==> src/rtl/mdio_pkg.sv <==
// Shared definitions for the MDIO management master: frame codes, field
// positions, FSM states and the frame-class decode helpers.
package mdio_pkg;

   localparam logic [1:0] ST_C22 = 2'b01;
   localparam logic [1:0] ST_C45 = 2'b00;

   localparam logic [1:0] OP_C22_WR     = 2'b01;
   localparam logic [1:0] OP_C22_RD     = 2'b10;
   localparam logic [1:0] OP_C45_ADDR   = 2'b00;
   localparam logic [1:0] OP_C45_WR     = 2'b01;
   localparam logic [1:0] OP_C45_RD_INC = 2'b10;
   localparam logic [1:0] OP_C45_RD     = 2'b11;

   localparam int ST_LSB = 30;
   localparam int OP_LSB = 28;

   localparam int HDR_BITS  = 14;
   localparam int TA_BITS   = 2;
   localparam int DATA_BITS = 16;

   typedef enum logic [2:0] {
      IDLE,
      PRE,
      HDR,
      TA,
      DATA,
      DONE
   } mdio_state_t;

   function automatic logic is_read(input logic [1:0] st, input logic [1:0] op);
      return ((st == ST_C22) && (op == OP_C22_RD)) ||
             ((st == ST_C45) && ((op == OP_C45_RD) || (op == OP_C45_RD_INC)));
   endfunction

   function automatic logic is_valid(input logic [1:0] st, input logic [1:0] op);
      if (st == ST_C22)
         return (op == OP_C22_WR) || (op == OP_C22_RD);
      if (st == ST_C45)
         return (op == OP_C45_ADDR) || (op == OP_C45_WR) ||
                (op == OP_C45_RD_INC) || (op == OP_C45_RD);
      return 1'b0;
   endfunction

endpackage

==> src/rtl/mdio_mdc_gen.sv <==
// MDC generator: a DIV_HALF-cycle half-period divider with strobes that flag
// the cycle just before MDC rises or falls, so the FSM can act on that edge.
module mdio_mdc_gen
   import mdio_pkg::*;
#(
   parameter int DIV_HALF = 2
) (
   input  logic clk,
   input  logic reset,
   input  logic en,
   output logic mdc,
   output logic fall_stb,
   output logic rise_stb
);

   localparam int DIV_W = $clog2(DIV_HALF + 1);
   localparam logic [DIV_W-1:0] DIV_LAST = DIV_W'(DIV_HALF - 1);

   logic [DIV_W-1:0] div_cnt;
   logic             half_end;

   assign half_end = en && (div_cnt == DIV_LAST);
   assign rise_stb = half_end && !mdc;
   assign fall_stb = half_end && mdc;

   // Disabling holds MDC low with the divider cleared, so every frame starts
   // with a full-length low phase.
   always_ff @(posedge clk) begin
      if (reset || !en) begin
         div_cnt <= '0;
         mdc     <= 1'b0;
      end else if (half_end) begin
         div_cnt <= '0;
         mdc     <= ~mdc;
      end else begin
         div_cnt <= div_cnt + DIV_W'(1);
      end
   end

endmodule

==> src/rtl/mdio_master.sv <==
// IEEE 802.3 Clause 22/45 MDIO master: serialises one frame word per start,
// optionally preceded by a preamble, and captures read data from the PHY.
module mdio_master
   import mdio_pkg::*;
#(
   parameter int DIV_HALF = 2,
   parameter int PRE_LEN  = 32
) (
   input  logic        clk,
   input  logic        reset,
   input  logic        mdio_start,
   input  logic [31:0] t_data,
   input  logic        mdio_in,
   output logic [15:0] rd_data,
   output logic        data_rdy,
   output logic        err,
   output logic        busy,
   output logic        mdc,
   output logic        mdio_oe,
   output logic        mdio_out
);

   localparam logic [5:0] PRE_LAST  = 6'(PRE_LEN - 1);
   localparam logic [5:0] HDR_LAST  = 6'(HDR_BITS - 1);
   localparam logic [5:0] TA_LAST   = 6'(TA_BITS - 1);
   localparam logic [5:0] DATA_LAST = 6'(DATA_BITS - 1);
   localparam mdio_state_t FIRST_STATE = (PRE_LEN == 0) ? HDR : PRE;

   mdio_state_t state, next_state;
   logic [5:0]  bit_cnt;
   logic [31:0] tx_shift;
   logic [31:0] frame_src;
   logic [15:0] rx_shift;
   logic        rd_frame;
   logic        rd_next;
   logic        err_flag;
   logic        reject;
   logic        can_accept;
   logic        start_ok;
   logic        accept;
   logic        reject_now;
   logic        load_bit;
   logic        bit_oe;
   logic        bit_out;
   logic        fall_stb;
   logic        rise_stb;

   mdio_mdc_gen #(
      .DIV_HALF (DIV_HALF)
   ) u_mdc_gen (
      .clk      (clk),
      .reset    (reset),
      .en       (busy),
      .mdc      (mdc),
      .fall_stb (fall_stb),
      .rise_stb (rise_stb)
   );

   // A new request is taken in DONE as well as IDLE so frames can run back to back.
   assign can_accept = (state == IDLE) || (state == DONE);
   assign start_ok   = is_valid(t_data[ST_LSB +: 2], t_data[OP_LSB +: 2]);
   assign accept     = can_accept && mdio_start && start_ok;
   assign reject_now = can_accept && mdio_start && !start_ok;
   assign frame_src  = accept ? t_data : tx_shift;
   assign rd_next    = accept ? is_read(t_data[ST_LSB +: 2], t_data[OP_LSB +: 2]) : rd_frame;
   assign load_bit   = accept ||
                       (fall_stb && (next_state inside {PRE, HDR, TA, DATA}));

   always_ff @(posedge clk) begin
      if (reset) begin
         state <= IDLE;
      end else begin
         state <= next_state;
      end
   end

   // Each serial phase ends on the MDC falling edge of its last bit.
   always_comb begin
      next_state = state;
      case (state)
         IDLE, DONE: next_state = accept ? FIRST_STATE : IDLE;
         PRE:  if (fall_stb && (bit_cnt == PRE_LAST))  next_state = HDR;
         HDR:  if (fall_stb && (bit_cnt == HDR_LAST))  next_state = TA;
         TA:   if (fall_stb && (bit_cnt == TA_LAST))   next_state = DATA;
         DATA: if (fall_stb && (bit_cnt == DATA_LAST)) next_state = DONE;
         default: next_state = IDLE;
      endcase
   end

   always_comb begin
      busy     = 1'b0;
      data_rdy = 1'b0;
      err      = reject;
      case (state)
         PRE, HDR, TA, DATA: busy = 1'b1;
         DONE: begin
            data_rdy = 1'b1;
            err      = reject | err_flag;
         end
         default: ;
      endcase

      if (next_state == PRE) begin
         bit_oe  = 1'b1;
         bit_out = 1'b1;
      end else begin
         bit_oe  = !(rd_next && ((next_state == TA) || (next_state == DATA)));
         bit_out = bit_oe & frame_src[31];
      end
   end

   // Serial datapath: pins update only on the edge that starts a bit, read
   // data is sampled on the edge where MDC rises.
   always_ff @(posedge clk) begin
      if (reset) begin
         bit_cnt  <= '0;
         tx_shift <= '0;
         rx_shift <= '0;
         rd_frame <= 1'b0;
         err_flag <= 1'b0;
         reject   <= 1'b0;
         rd_data  <= '0;
         mdio_oe  <= 1'b0;
         mdio_out <= 1'b0;
      end else begin
         reject <= reject_now;

         if (next_state != state)
            bit_cnt <= '0;
         else if (fall_stb)
            bit_cnt <= bit_cnt + 6'd1;

         if (accept) begin
            rd_frame <= rd_next;
            err_flag <= 1'b0;
         end else if (rise_stb && (state == TA) && (bit_cnt == TA_LAST) &&
                      rd_frame && mdio_in) begin
            err_flag <= 1'b1;
         end

         if (rise_stb && (state == DATA))
            rx_shift <= {rx_shift[14:0], mdio_in};

         if ((state == DATA) && (next_state == DONE) && rd_frame)
            rd_data <= rx_shift;

         if (load_bit && (next_state != PRE))
            tx_shift <= {frame_src[30:0], 1'b0};
         else if (accept)
            tx_shift <= t_data;

         if (load_bit) begin
            mdio_oe  <= bit_oe;
            mdio_out <= bit_out;
         end else if ((next_state == IDLE) || (next_state == DONE)) begin
            mdio_oe  <= 1'b0;
            mdio_out <= 1'b0;
         end
      end
   end

endmodule
==> config.mk <==
export PLATFORM = ihp-sg13g2
export DESIGN_NAME = mdio_master
export DESIGN_NICKNAME = d
export VERILOG_FILES = /design/src/rtl/mdio_pkg.sv /design/src/rtl/mdio_mdc_gen.sv /design/src/rtl/mdio_master.sv
export SDC_FILE = /design/constraint.sdc
export NUM_CORES = 1
export LEC_CHECK = 0
export BUFFER_PORTS_ARGS = -buffer_cell sg13g2_buf_2
export CORE_ASPECT_RATIO = 0.6
export CORE_MARGIN = 18
export CORE_UTILIZATION = 40
export CTS_BUF_LIST = sg13g2_buf_8
export CTS_CLUSTER_DIAMETER = 100
export DETAILED_ROUTE_END_ITERATION = 10
export PLACE_DENSITY_LB_ADDON = 0.12
export SYNTH_ARGS = -nofsm -noshare
export SYNTH_HDL_FRONTEND = slang
export SYNTH_HIERARCHICAL = 1
export SYNTH_SLANG_ARGS = --single-unit
export TNS_END_PERCENT = 100
==> constraint.sdc <==
create_clock -name clk -period 2.3 [get_ports clk]
set_input_delay 0.115 -clock clk [delete_from_list [all_inputs] [get_ports clk]]
set_output_delay 0.115 -clock clk [all_outputs]
set_load 0.02 [all_outputs]
==> key figures, run 1 <==
Layout
  – Diode count: 0
  – Final instance area: roughly 9500 µm²
  – Ratio of cells with drive above 1 in the final layout: 0.209
  – Final non-filler cell total: 656
  – Most frequent cells in the layout: dfrbpq_1 (81), tiehi (81), nand2_1 (80), buf_2 (61)
  – Area delta synth->final: 17.7%
  – Final net count: 679

Floorplanning
  – Initial Utilization: 0.418
  – FP Rows: 28
  – Tapcell Cnt: 0
  – Chip width: 220 µm
  – Die Span Y: 146 µm
  – Die ar.: around 32,000 µm²
  – Core area: 19,400 µm²
  – I/O pins: 58

Clock network
  – Cts bufs inserted: 17
  – Clock transition at path regs: 0.03 ns
  – Worst skew pair latency: 0.24 ns
  – Worst-case clock buffer depth: 2
  – CTS tree: done
  – Htree depth: 4
  – CTS root buf: buf_8
  – Cts hold-fix bufs: 0
  – Num Clock Sinks: 81

Setup path
  – CP max stage delay: 0.24 ns
  – Setup crit start: state[0]$_SDFF_PP0_
  – Setup CP Type: register to register
  – CP Cell Sequence: nor2_1, xnor2_1, and3_1, nand4_1, nor4_2, a221oi_1, o21ai_1, buf_1, buf_1, nor2_2, nor4_2
  – Critical path buffer and inverter count: 2
  – FF-to-FF Start: state[0]$_SDFF_PP0_
  – CP Max Fanout: 8
  – Crit path capture type: register
  – CP max-delay cell: buf_1
  – Type of element launching the critical path: register
  – CP Data Required Time: 2.40 ns
  – Worst path arrival time: about 2.2 ns
  – Critical path's top delay family: simple AND/OR/NAND/NOR gates

Outcome
  – Failing checks: fanout limit
  – Outcome: finished, violations left

Routing
  – Vias: 3,539
  – Total Routed Length: 14,600 µm
  – Average wire per standard cell: 22.2 µm
  – Metal4 WL post-DR: 91 µm
  – Pre-Repair DR Iteration Count: 4
  – Metal2 wire length: 7550 µm
  – Vias/cell: 5.39
  – DRC errors left: 0
  – First DRT Iteration DRCs: 111
  – Metal3 routed WL: 6940 µm
  – Final antenna-violating net count: 0

Placement
  – GP Congestion: around 0.48
  – Area post-placement: about 9000 µm²
  – Port Buf Inserts: 57
  – Placed cell count: about 620
  – Hpwl dp: 11,300 µm

Global route
  – Largest net degree at the start of global routing: 17
  – Initial antenna violation count: 0
  – First-pass GRT wire length: 23,700 µm
  – Vias in the first global route: 3,818
  – Global-route usage over all layers: 0.0634
  – Gr ovfl total: 0

STA
  – RSZ-0062 raised after global routing: false
  – Rel. slew slack: 0.860
  – Max-fanout violation count: 1
  – Finish-stage setup viols: 0
  – Worst-Margin Slew: 0.351 ns
  – Slew Viols, Final: 0
  – Clock Skew: approximately 0.011 ns
  – Fin Setup TNS: 0 ns
  – Minimum clock period: about 2.1 ns
  – Fin. Hold Viols: 0
  – Period utilization: 0.914
  – Fmax: roughly 480 MHz

Logic synthesis
  – Syn avg cell area: 17.0 µm²
  – Synth Instances: approximately 480
  – Top cell type's share of synthesized area: 0.491
  – Synth area leader: dfrbpq_1
  – Post-Syn Area: 8090 µm²
  – Post-synth cell types: 35
  – Largest cells by area after synthesis: dfrbpq_1 (49%), nor4_2 (7.3%), nand2_1 (7.2%)
  – Yosys reg bits: 81
  – Sequential cell area fraction in the yosys report: 0.491
  – YS warnings: 4

Power
  – Max VDD drop: 6.50 mV
  – Power density cells: 320 nW/µm²
  – Lkg Pwr: 646 nW

Hold path
  – Hold/Removal Path Class: primary input to register
  – Worst Min Path Start: t_data[0]

Job
  – Max-cap violations: 0
[report_power, final]
part	switching [W]	total, W	internal (W)
Combinational	0.000105	0.000159	0.0000543
Clock	0.000398	0.000956	0.000558
Sequential	0.00000705	0.00193	0.00192
Total	0.000510	0.00305	0.00253
[Yosys cell counts]
| cell type | n |
|---|---|
| dfrbpq_1 | 81 |
| buf_8 | 7 |
| nand3b_1 | 1 |
| nand3_1 | 6 |
| buf_1 | 19 |
| nor3_1 | 31 |
| buf_16 | 3 |
| and4_1 | 2 |
| a21o_1 | 3 |
| nor2b_2 | 1 |
| a22oi_1 | 3 |
| nor4_1 | 3 |
| nor4_2 | 27 |
| nor2_2 | 27 |
| or2_1 | 1 |
| nand2_1 | 80 |
| tiehi | 2 |
| and2_1 | 15 |
| nand2b_2 | 1 |
| nor2_1 | 38 |
| xor2_1 | 2 |
| and2_2 | 1 |
| mux2_1 | 5 |
| nand2b_1 | 5 |
| buf_2 | 6 |
| a21oi_1 | 41 |
| xnor2_1 | 7 |
| nand4_1 | 7 |
| or3_1 | 2 |
| nor3_2 | 1 |
| nor2b_1 | 5 |
| o21ai_1 | 33 |
| and3_1 | 4 |
| a221oi_1 | 2 |
| inv_1 | 5 |
[logic make-up after synthesis]
kind of cell,after synthesis,share of synthesized area
multiplexers,5,0.0112
AO/OA/AOI/OAI,82,0.0953
flip-flops,81,0.491
buffers and inverters,40,0.0644
AND/OR/NAND/NOR,258,0.320
XOR/XNOR,9,0.0162
other,2,0.00179
[worst register-to-register path: stages, from the launching register on]
cell      delay [ns]
dfrbpq_1        0.23
nor2_1          0.16
xnor2_1         0.13
and3_1          0.19
nand4_1         0.23
nor4_2          0.18
a221oi_1        0.13
o21ai_1         0.14
buf_1           0.13
buf_1           0.24
nor2_2          0.08
nor4_2          0.13
[routing by layer]
layer | vias to the layer above | GRT usage | share of wire
Metal5 | - | 0 | 0
Metal4 | 0 | 0 | 0.0062
Metal3 | 23 | 0.113 | 0.48
Metal2 | 1555 | 0.144 | 0.52
Metal1 | 1961 | - | -
[stage by stage]
step	setup WS [ns]	hold slack (ns)	total power [W]	utilization
floorplan	0.209	0.221	0.00206	-
global placement	0.281	0.251	0.00210	0.467
detailed placement	0.145	0.267	0.00211	0.467
CTS	0.123	0.0515	0.00307	0.491
global route	0.0143	0.0375	0.00316	0.492
finish	0.198	0.0608	0.00305	0.492
[sequential cells by signal, summed over array words and instances (netlist names)]
name,cells
u_mdc_gen/mdc,1
err_flag,1
bit_cnt,6
rd_data,16
rd_frame,1
u_mdc_gen/div_cnt,2
mdio_out,1
rx_shift,16
reject,1
tx_shift,32
mdio_oe,1
state,3
[cell type report]
type / count / area (µm²)
fillers: 1188 / 9840
tie cells: 81 / 588
repair buffers: 103 / 865
multi-input cells: 354 / 3580
flip-flops and latches: 81 / 3970
clock buffers: 17 / 401
inverters: 5 / 27.2
clock inverters: 15 / 81.6
[timing repair]
item                       CTS  global route
setup endpoints to repair    0             8
resized for setup            0             1
setup buffers                0             0
[final timing paths]
kind | to | slack (ns) | depth (start not counted)
setup / recovery | tx_shift[6]$_SDFF_PP0_ | 0.20 | 11
hold / removal | tx_shift[0]$_SDFF_PP0_ | 0.06 | 3
setup reg to reg | tx_shift[6]$_SDFF_PP0_ | 0.20 | 11
hold reg to reg | u_mdc_gen/div_cnt[0]$_SDFF_PP0_ | 0.27 | 1
No activity file was read; power rests on OpenSTA's default activity.
==> run 2, diff against run 1 <==
CTS_BUF_LIST = sg13g2_buf_2   (was sg13g2_buf_8)
==> run 2 against run 1 <==
Compared with the run above:
- critical path type unchanged
- cell count rose by 4.3%
- the flow still finishes with violations (fanout limit)
- non-clock buffer count rose by 28
- first-iteration DRC count rose by 24%
==> key figures, run 2 (synthesized netlist as in run 1, its figures left out) <==
Placement
  – Hpwl dp: 11,300 µm (unchanged)
  – GP Congestion: 0.476 (unchanged)
  – Placed cell count: 624 (unchanged)
  – Port Buf Inserts: 57 (unchanged)
  – Setup Slack @ Placement: 0.145 ns (unchanged)

Layout
  – Most frequent cells in the layout: dfrbpq_1 (81), tiehi (81), nand2_1 (80), buf_2 (79), a21oi_1 (41)
  – Ratio of cells with drive above 1 in the final layout: 0.202 (-0.00709)
  – Largest regs: tx_shift (32), rd_data (16), rx_shift (16)
  – Final net count: 707 (+4.1%)
  – Multi-input gate area: 3580 µm² (unchanged)
  – Area delta synth->final: 20.3%
  – Biggest register: tx_shift
  – Max reg flops: 32 (unchanged)
  – FILL cells: 1,179 (-0.76%)
  – Final non-filler cell total: 684 (+4.3%)
  – Diode count: 0 (unchanged)
  – FF+latch area: 3970 µm² (unchanged)

Global route
  – Vias in the first global route: 3,909 (+2.4%)
  – First-pass GRT wire length: 23,900 µm (+1.0%)
  – Largest net degree at the start of global routing: 17 (unchanged)
  – Global-route usage over all layers: 0.0637 (+0.000303)
  – Gr ovfl total: 0 (unchanged)
  – Initial antenna violation count: 0 (unchanged)

Setup path
  – Type of element launching the critical path: register
  – Crit path capture type: register
  – R2R depth: 11 (unchanged)
  – Setup crit start: state[0]$_SDFF_PP0_
  – R2R setup slack: 0.21 ns (about the same)
  – Setup CP Type: register to register
  – Crit path capture: tx_shift[13]$_SDFF_PP0_
  – RR Endpoint: tx_shift[13]$_SDFF_PP0_
  – CP Max Fanout: 8 (unchanged)
  – Worst path arrival time: 2.29 ns (+0.09 ns)
  – CP Data Required Time: 2.50 ns (+0.10 ns)
  – FF-to-FF Start: state[0]$_SDFF_PP0_

Routing
  – Average wire per standard cell: 21.6 µm (-3.0%)
  – Final antenna-violating net count: 0 (unchanged)
  – Vias: 3,654 (+3.2%)
  – DRC errors left: 0 (unchanged)
  – Pre-Repair DR Iteration Count: 4 (unchanged)
  – Total Routed Length: 14,700 µm (+1.1%)
  – Vias/cell: 5.34 (-0.98%)
  – First DRT Iteration DRCs: 138 (+24%)

STA
  – Rel. slew slack: 0.858 (-0.00201)
  – Minimum clock period: 2.09 ns (-0.00877 ns)
  – Worst-Margin Slew: 0.357 ns (+0.00504 ns)
  – Finish-stage setup viols: 0 (unchanged)
  – Fin Setup TNS: 0 ns (unchanged)
  – Fmax: 478 MHz (+0.42%)
  – RSZ-0062 raised after global routing: false
  – Setup ws final: 0.207 ns (+0.00877 ns)
  – Period utilization: 0.910 (-0.00381)
  – Slew Viols, Final: 0 (unchanged)
  – Clock Skew: 0.0127 ns (+0.00156 ns)
  – Max-fanout violation count: 1 (unchanged)
  – Fin. Hold Viols: 0 (unchanged)

Clock network
  – Clock transition at path regs: 0.07 ns (+0.04 ns)
  – Htree depth: 4 (unchanged)
  – Setup Buffers After CTS: 0 (unchanged)
  – Num Clock Sinks: 81 (unchanged)
  – Cts bufs inserted: 17 (unchanged)
  – CTS tree: done
  – Worst skew pair latency: 0.34 ns (+0.10 ns)
  – CTS root buf: buf_2
  – Worst-case clock buffer depth: 2 (unchanged)

Floorplanning
  – FP Rows: 28 (unchanged)
  – I/O pins: 58 (unchanged)
  – Tapcell Cnt: 0 (unchanged)
  – Initial Utilization: 0.418 (unchanged)
  – Die ar.: 32,100 µm² (unchanged)
  – Core area: 19,400 µm² (unchanged)
  – Chip width: 220 µm (unchanged)
  – Die Span Y: 146 µm (unchanged)

Outcome
  – Outcome: finished, violations left
  – Failing checks: fanout limit

Power
  – Lkg Pwr: 634 nW (-1.9%)
  – Total chip power: 0.00259 W (-15%)
  – Max VDD drop: 3.76 mV (-42%)
  – Power density cells: 266 nW/µm² (-17%)

Hold path
  – Hold/Removal Path Class: primary input to register

Job
  – Max-cap violations: 0 (unchanged)
## run 2: worst min-delay path by stage
stage                                               start                         endpoint  slack, ns  cells after the start
after CTS                                       t_data[6]           tx_shift[6]$_SDFF_PP0_      0.003                      3
after detailed placement  u_mdc_gen/div_cnt[0]$_SDFF_PP0_  u_mdc_gen/div_cnt[0]$_SDFF_PP0_       0.27                      1
final                                          t_data[20]          tx_shift[20]$_SDFF_PP0_       0.04                      3
after floorplan                                   mdio_in         rx_shift[0]$_SDFFE_PP0P_       0.22                      2
after global routing                           t_data[20]          tx_shift[20]$_SDFF_PP0_      0.003                      3
after global placement    u_mdc_gen/div_cnt[0]$_SDFF_PP0_  u_mdc_gen/div_cnt[0]$_SDFF_PP0_       0.25                      1
## run 2: critical path, cell delays in order, from the launching register on
cell and delay [ns]:
dfrbpq_1 0.25, nor2_1 0.16, xnor2_1 0.13, and3_1 0.19, nand4_1 0.23, nor4_2 0.18, a221oi_1 0.13, o21ai_1 0.14
buf_2 0.16, buf_2 0.18, nor2_2 0.06, nor4_2 0.14
## run 2: layer usage
layer | global-route usage | wire length (µm)
Metal2 | 0.144 | 7500
Metal3 | 0.114 | 7020
Metal4 | 0 | 223
Metal5 | 0 | 0
## run 2: report_power, final
group	switching, W	internal (W)	total (W)
registers	0.00000704	0.00190	0.00191
clock network	0.000327	0.000164	0.000491
logic	0.000109	0.0000797	0.000188
total	0.000443	0.00215	0.00259
## run 2: what timing repair did
item / 4_1_cts / 5_1_grt
hold buffers: 20 / 8
hold endpoints to repair: 20 / 8
resized for setup: 0 / 2
setup endpoints to repair: 0 / 10
## run 2: layout make-up
class / count / share of cell area
flip-flops and latches: 81 / 0.408
multi-input cells: 354 / 0.368
repair buffers: 131 / 0.136
tie cells: 81 / 0.0604
clock buffers: 17 / 0.0159
clock inverters: 15 / 0.00839
inverters: 5 / 0.00280
## run 2: stage by stage
| stage | util | area (µm²) | hold slack (ns) |
|---|---|---|---|
| 6_report | 0.503 | 9730 | 0.0434 |
| 5_1_grt | 0.503 | 9730 | 0.00323 |
| 2_1_floorplan | - | 8660 | 0.221 |
| 4_1_cts | 0.496 | 9590 | 0.00289 |
| 3_3_place_gp | 0.467 | 9030 | 0.251 |
| 3_5_place_dp | 0.467 | 9030 | 0.267 |
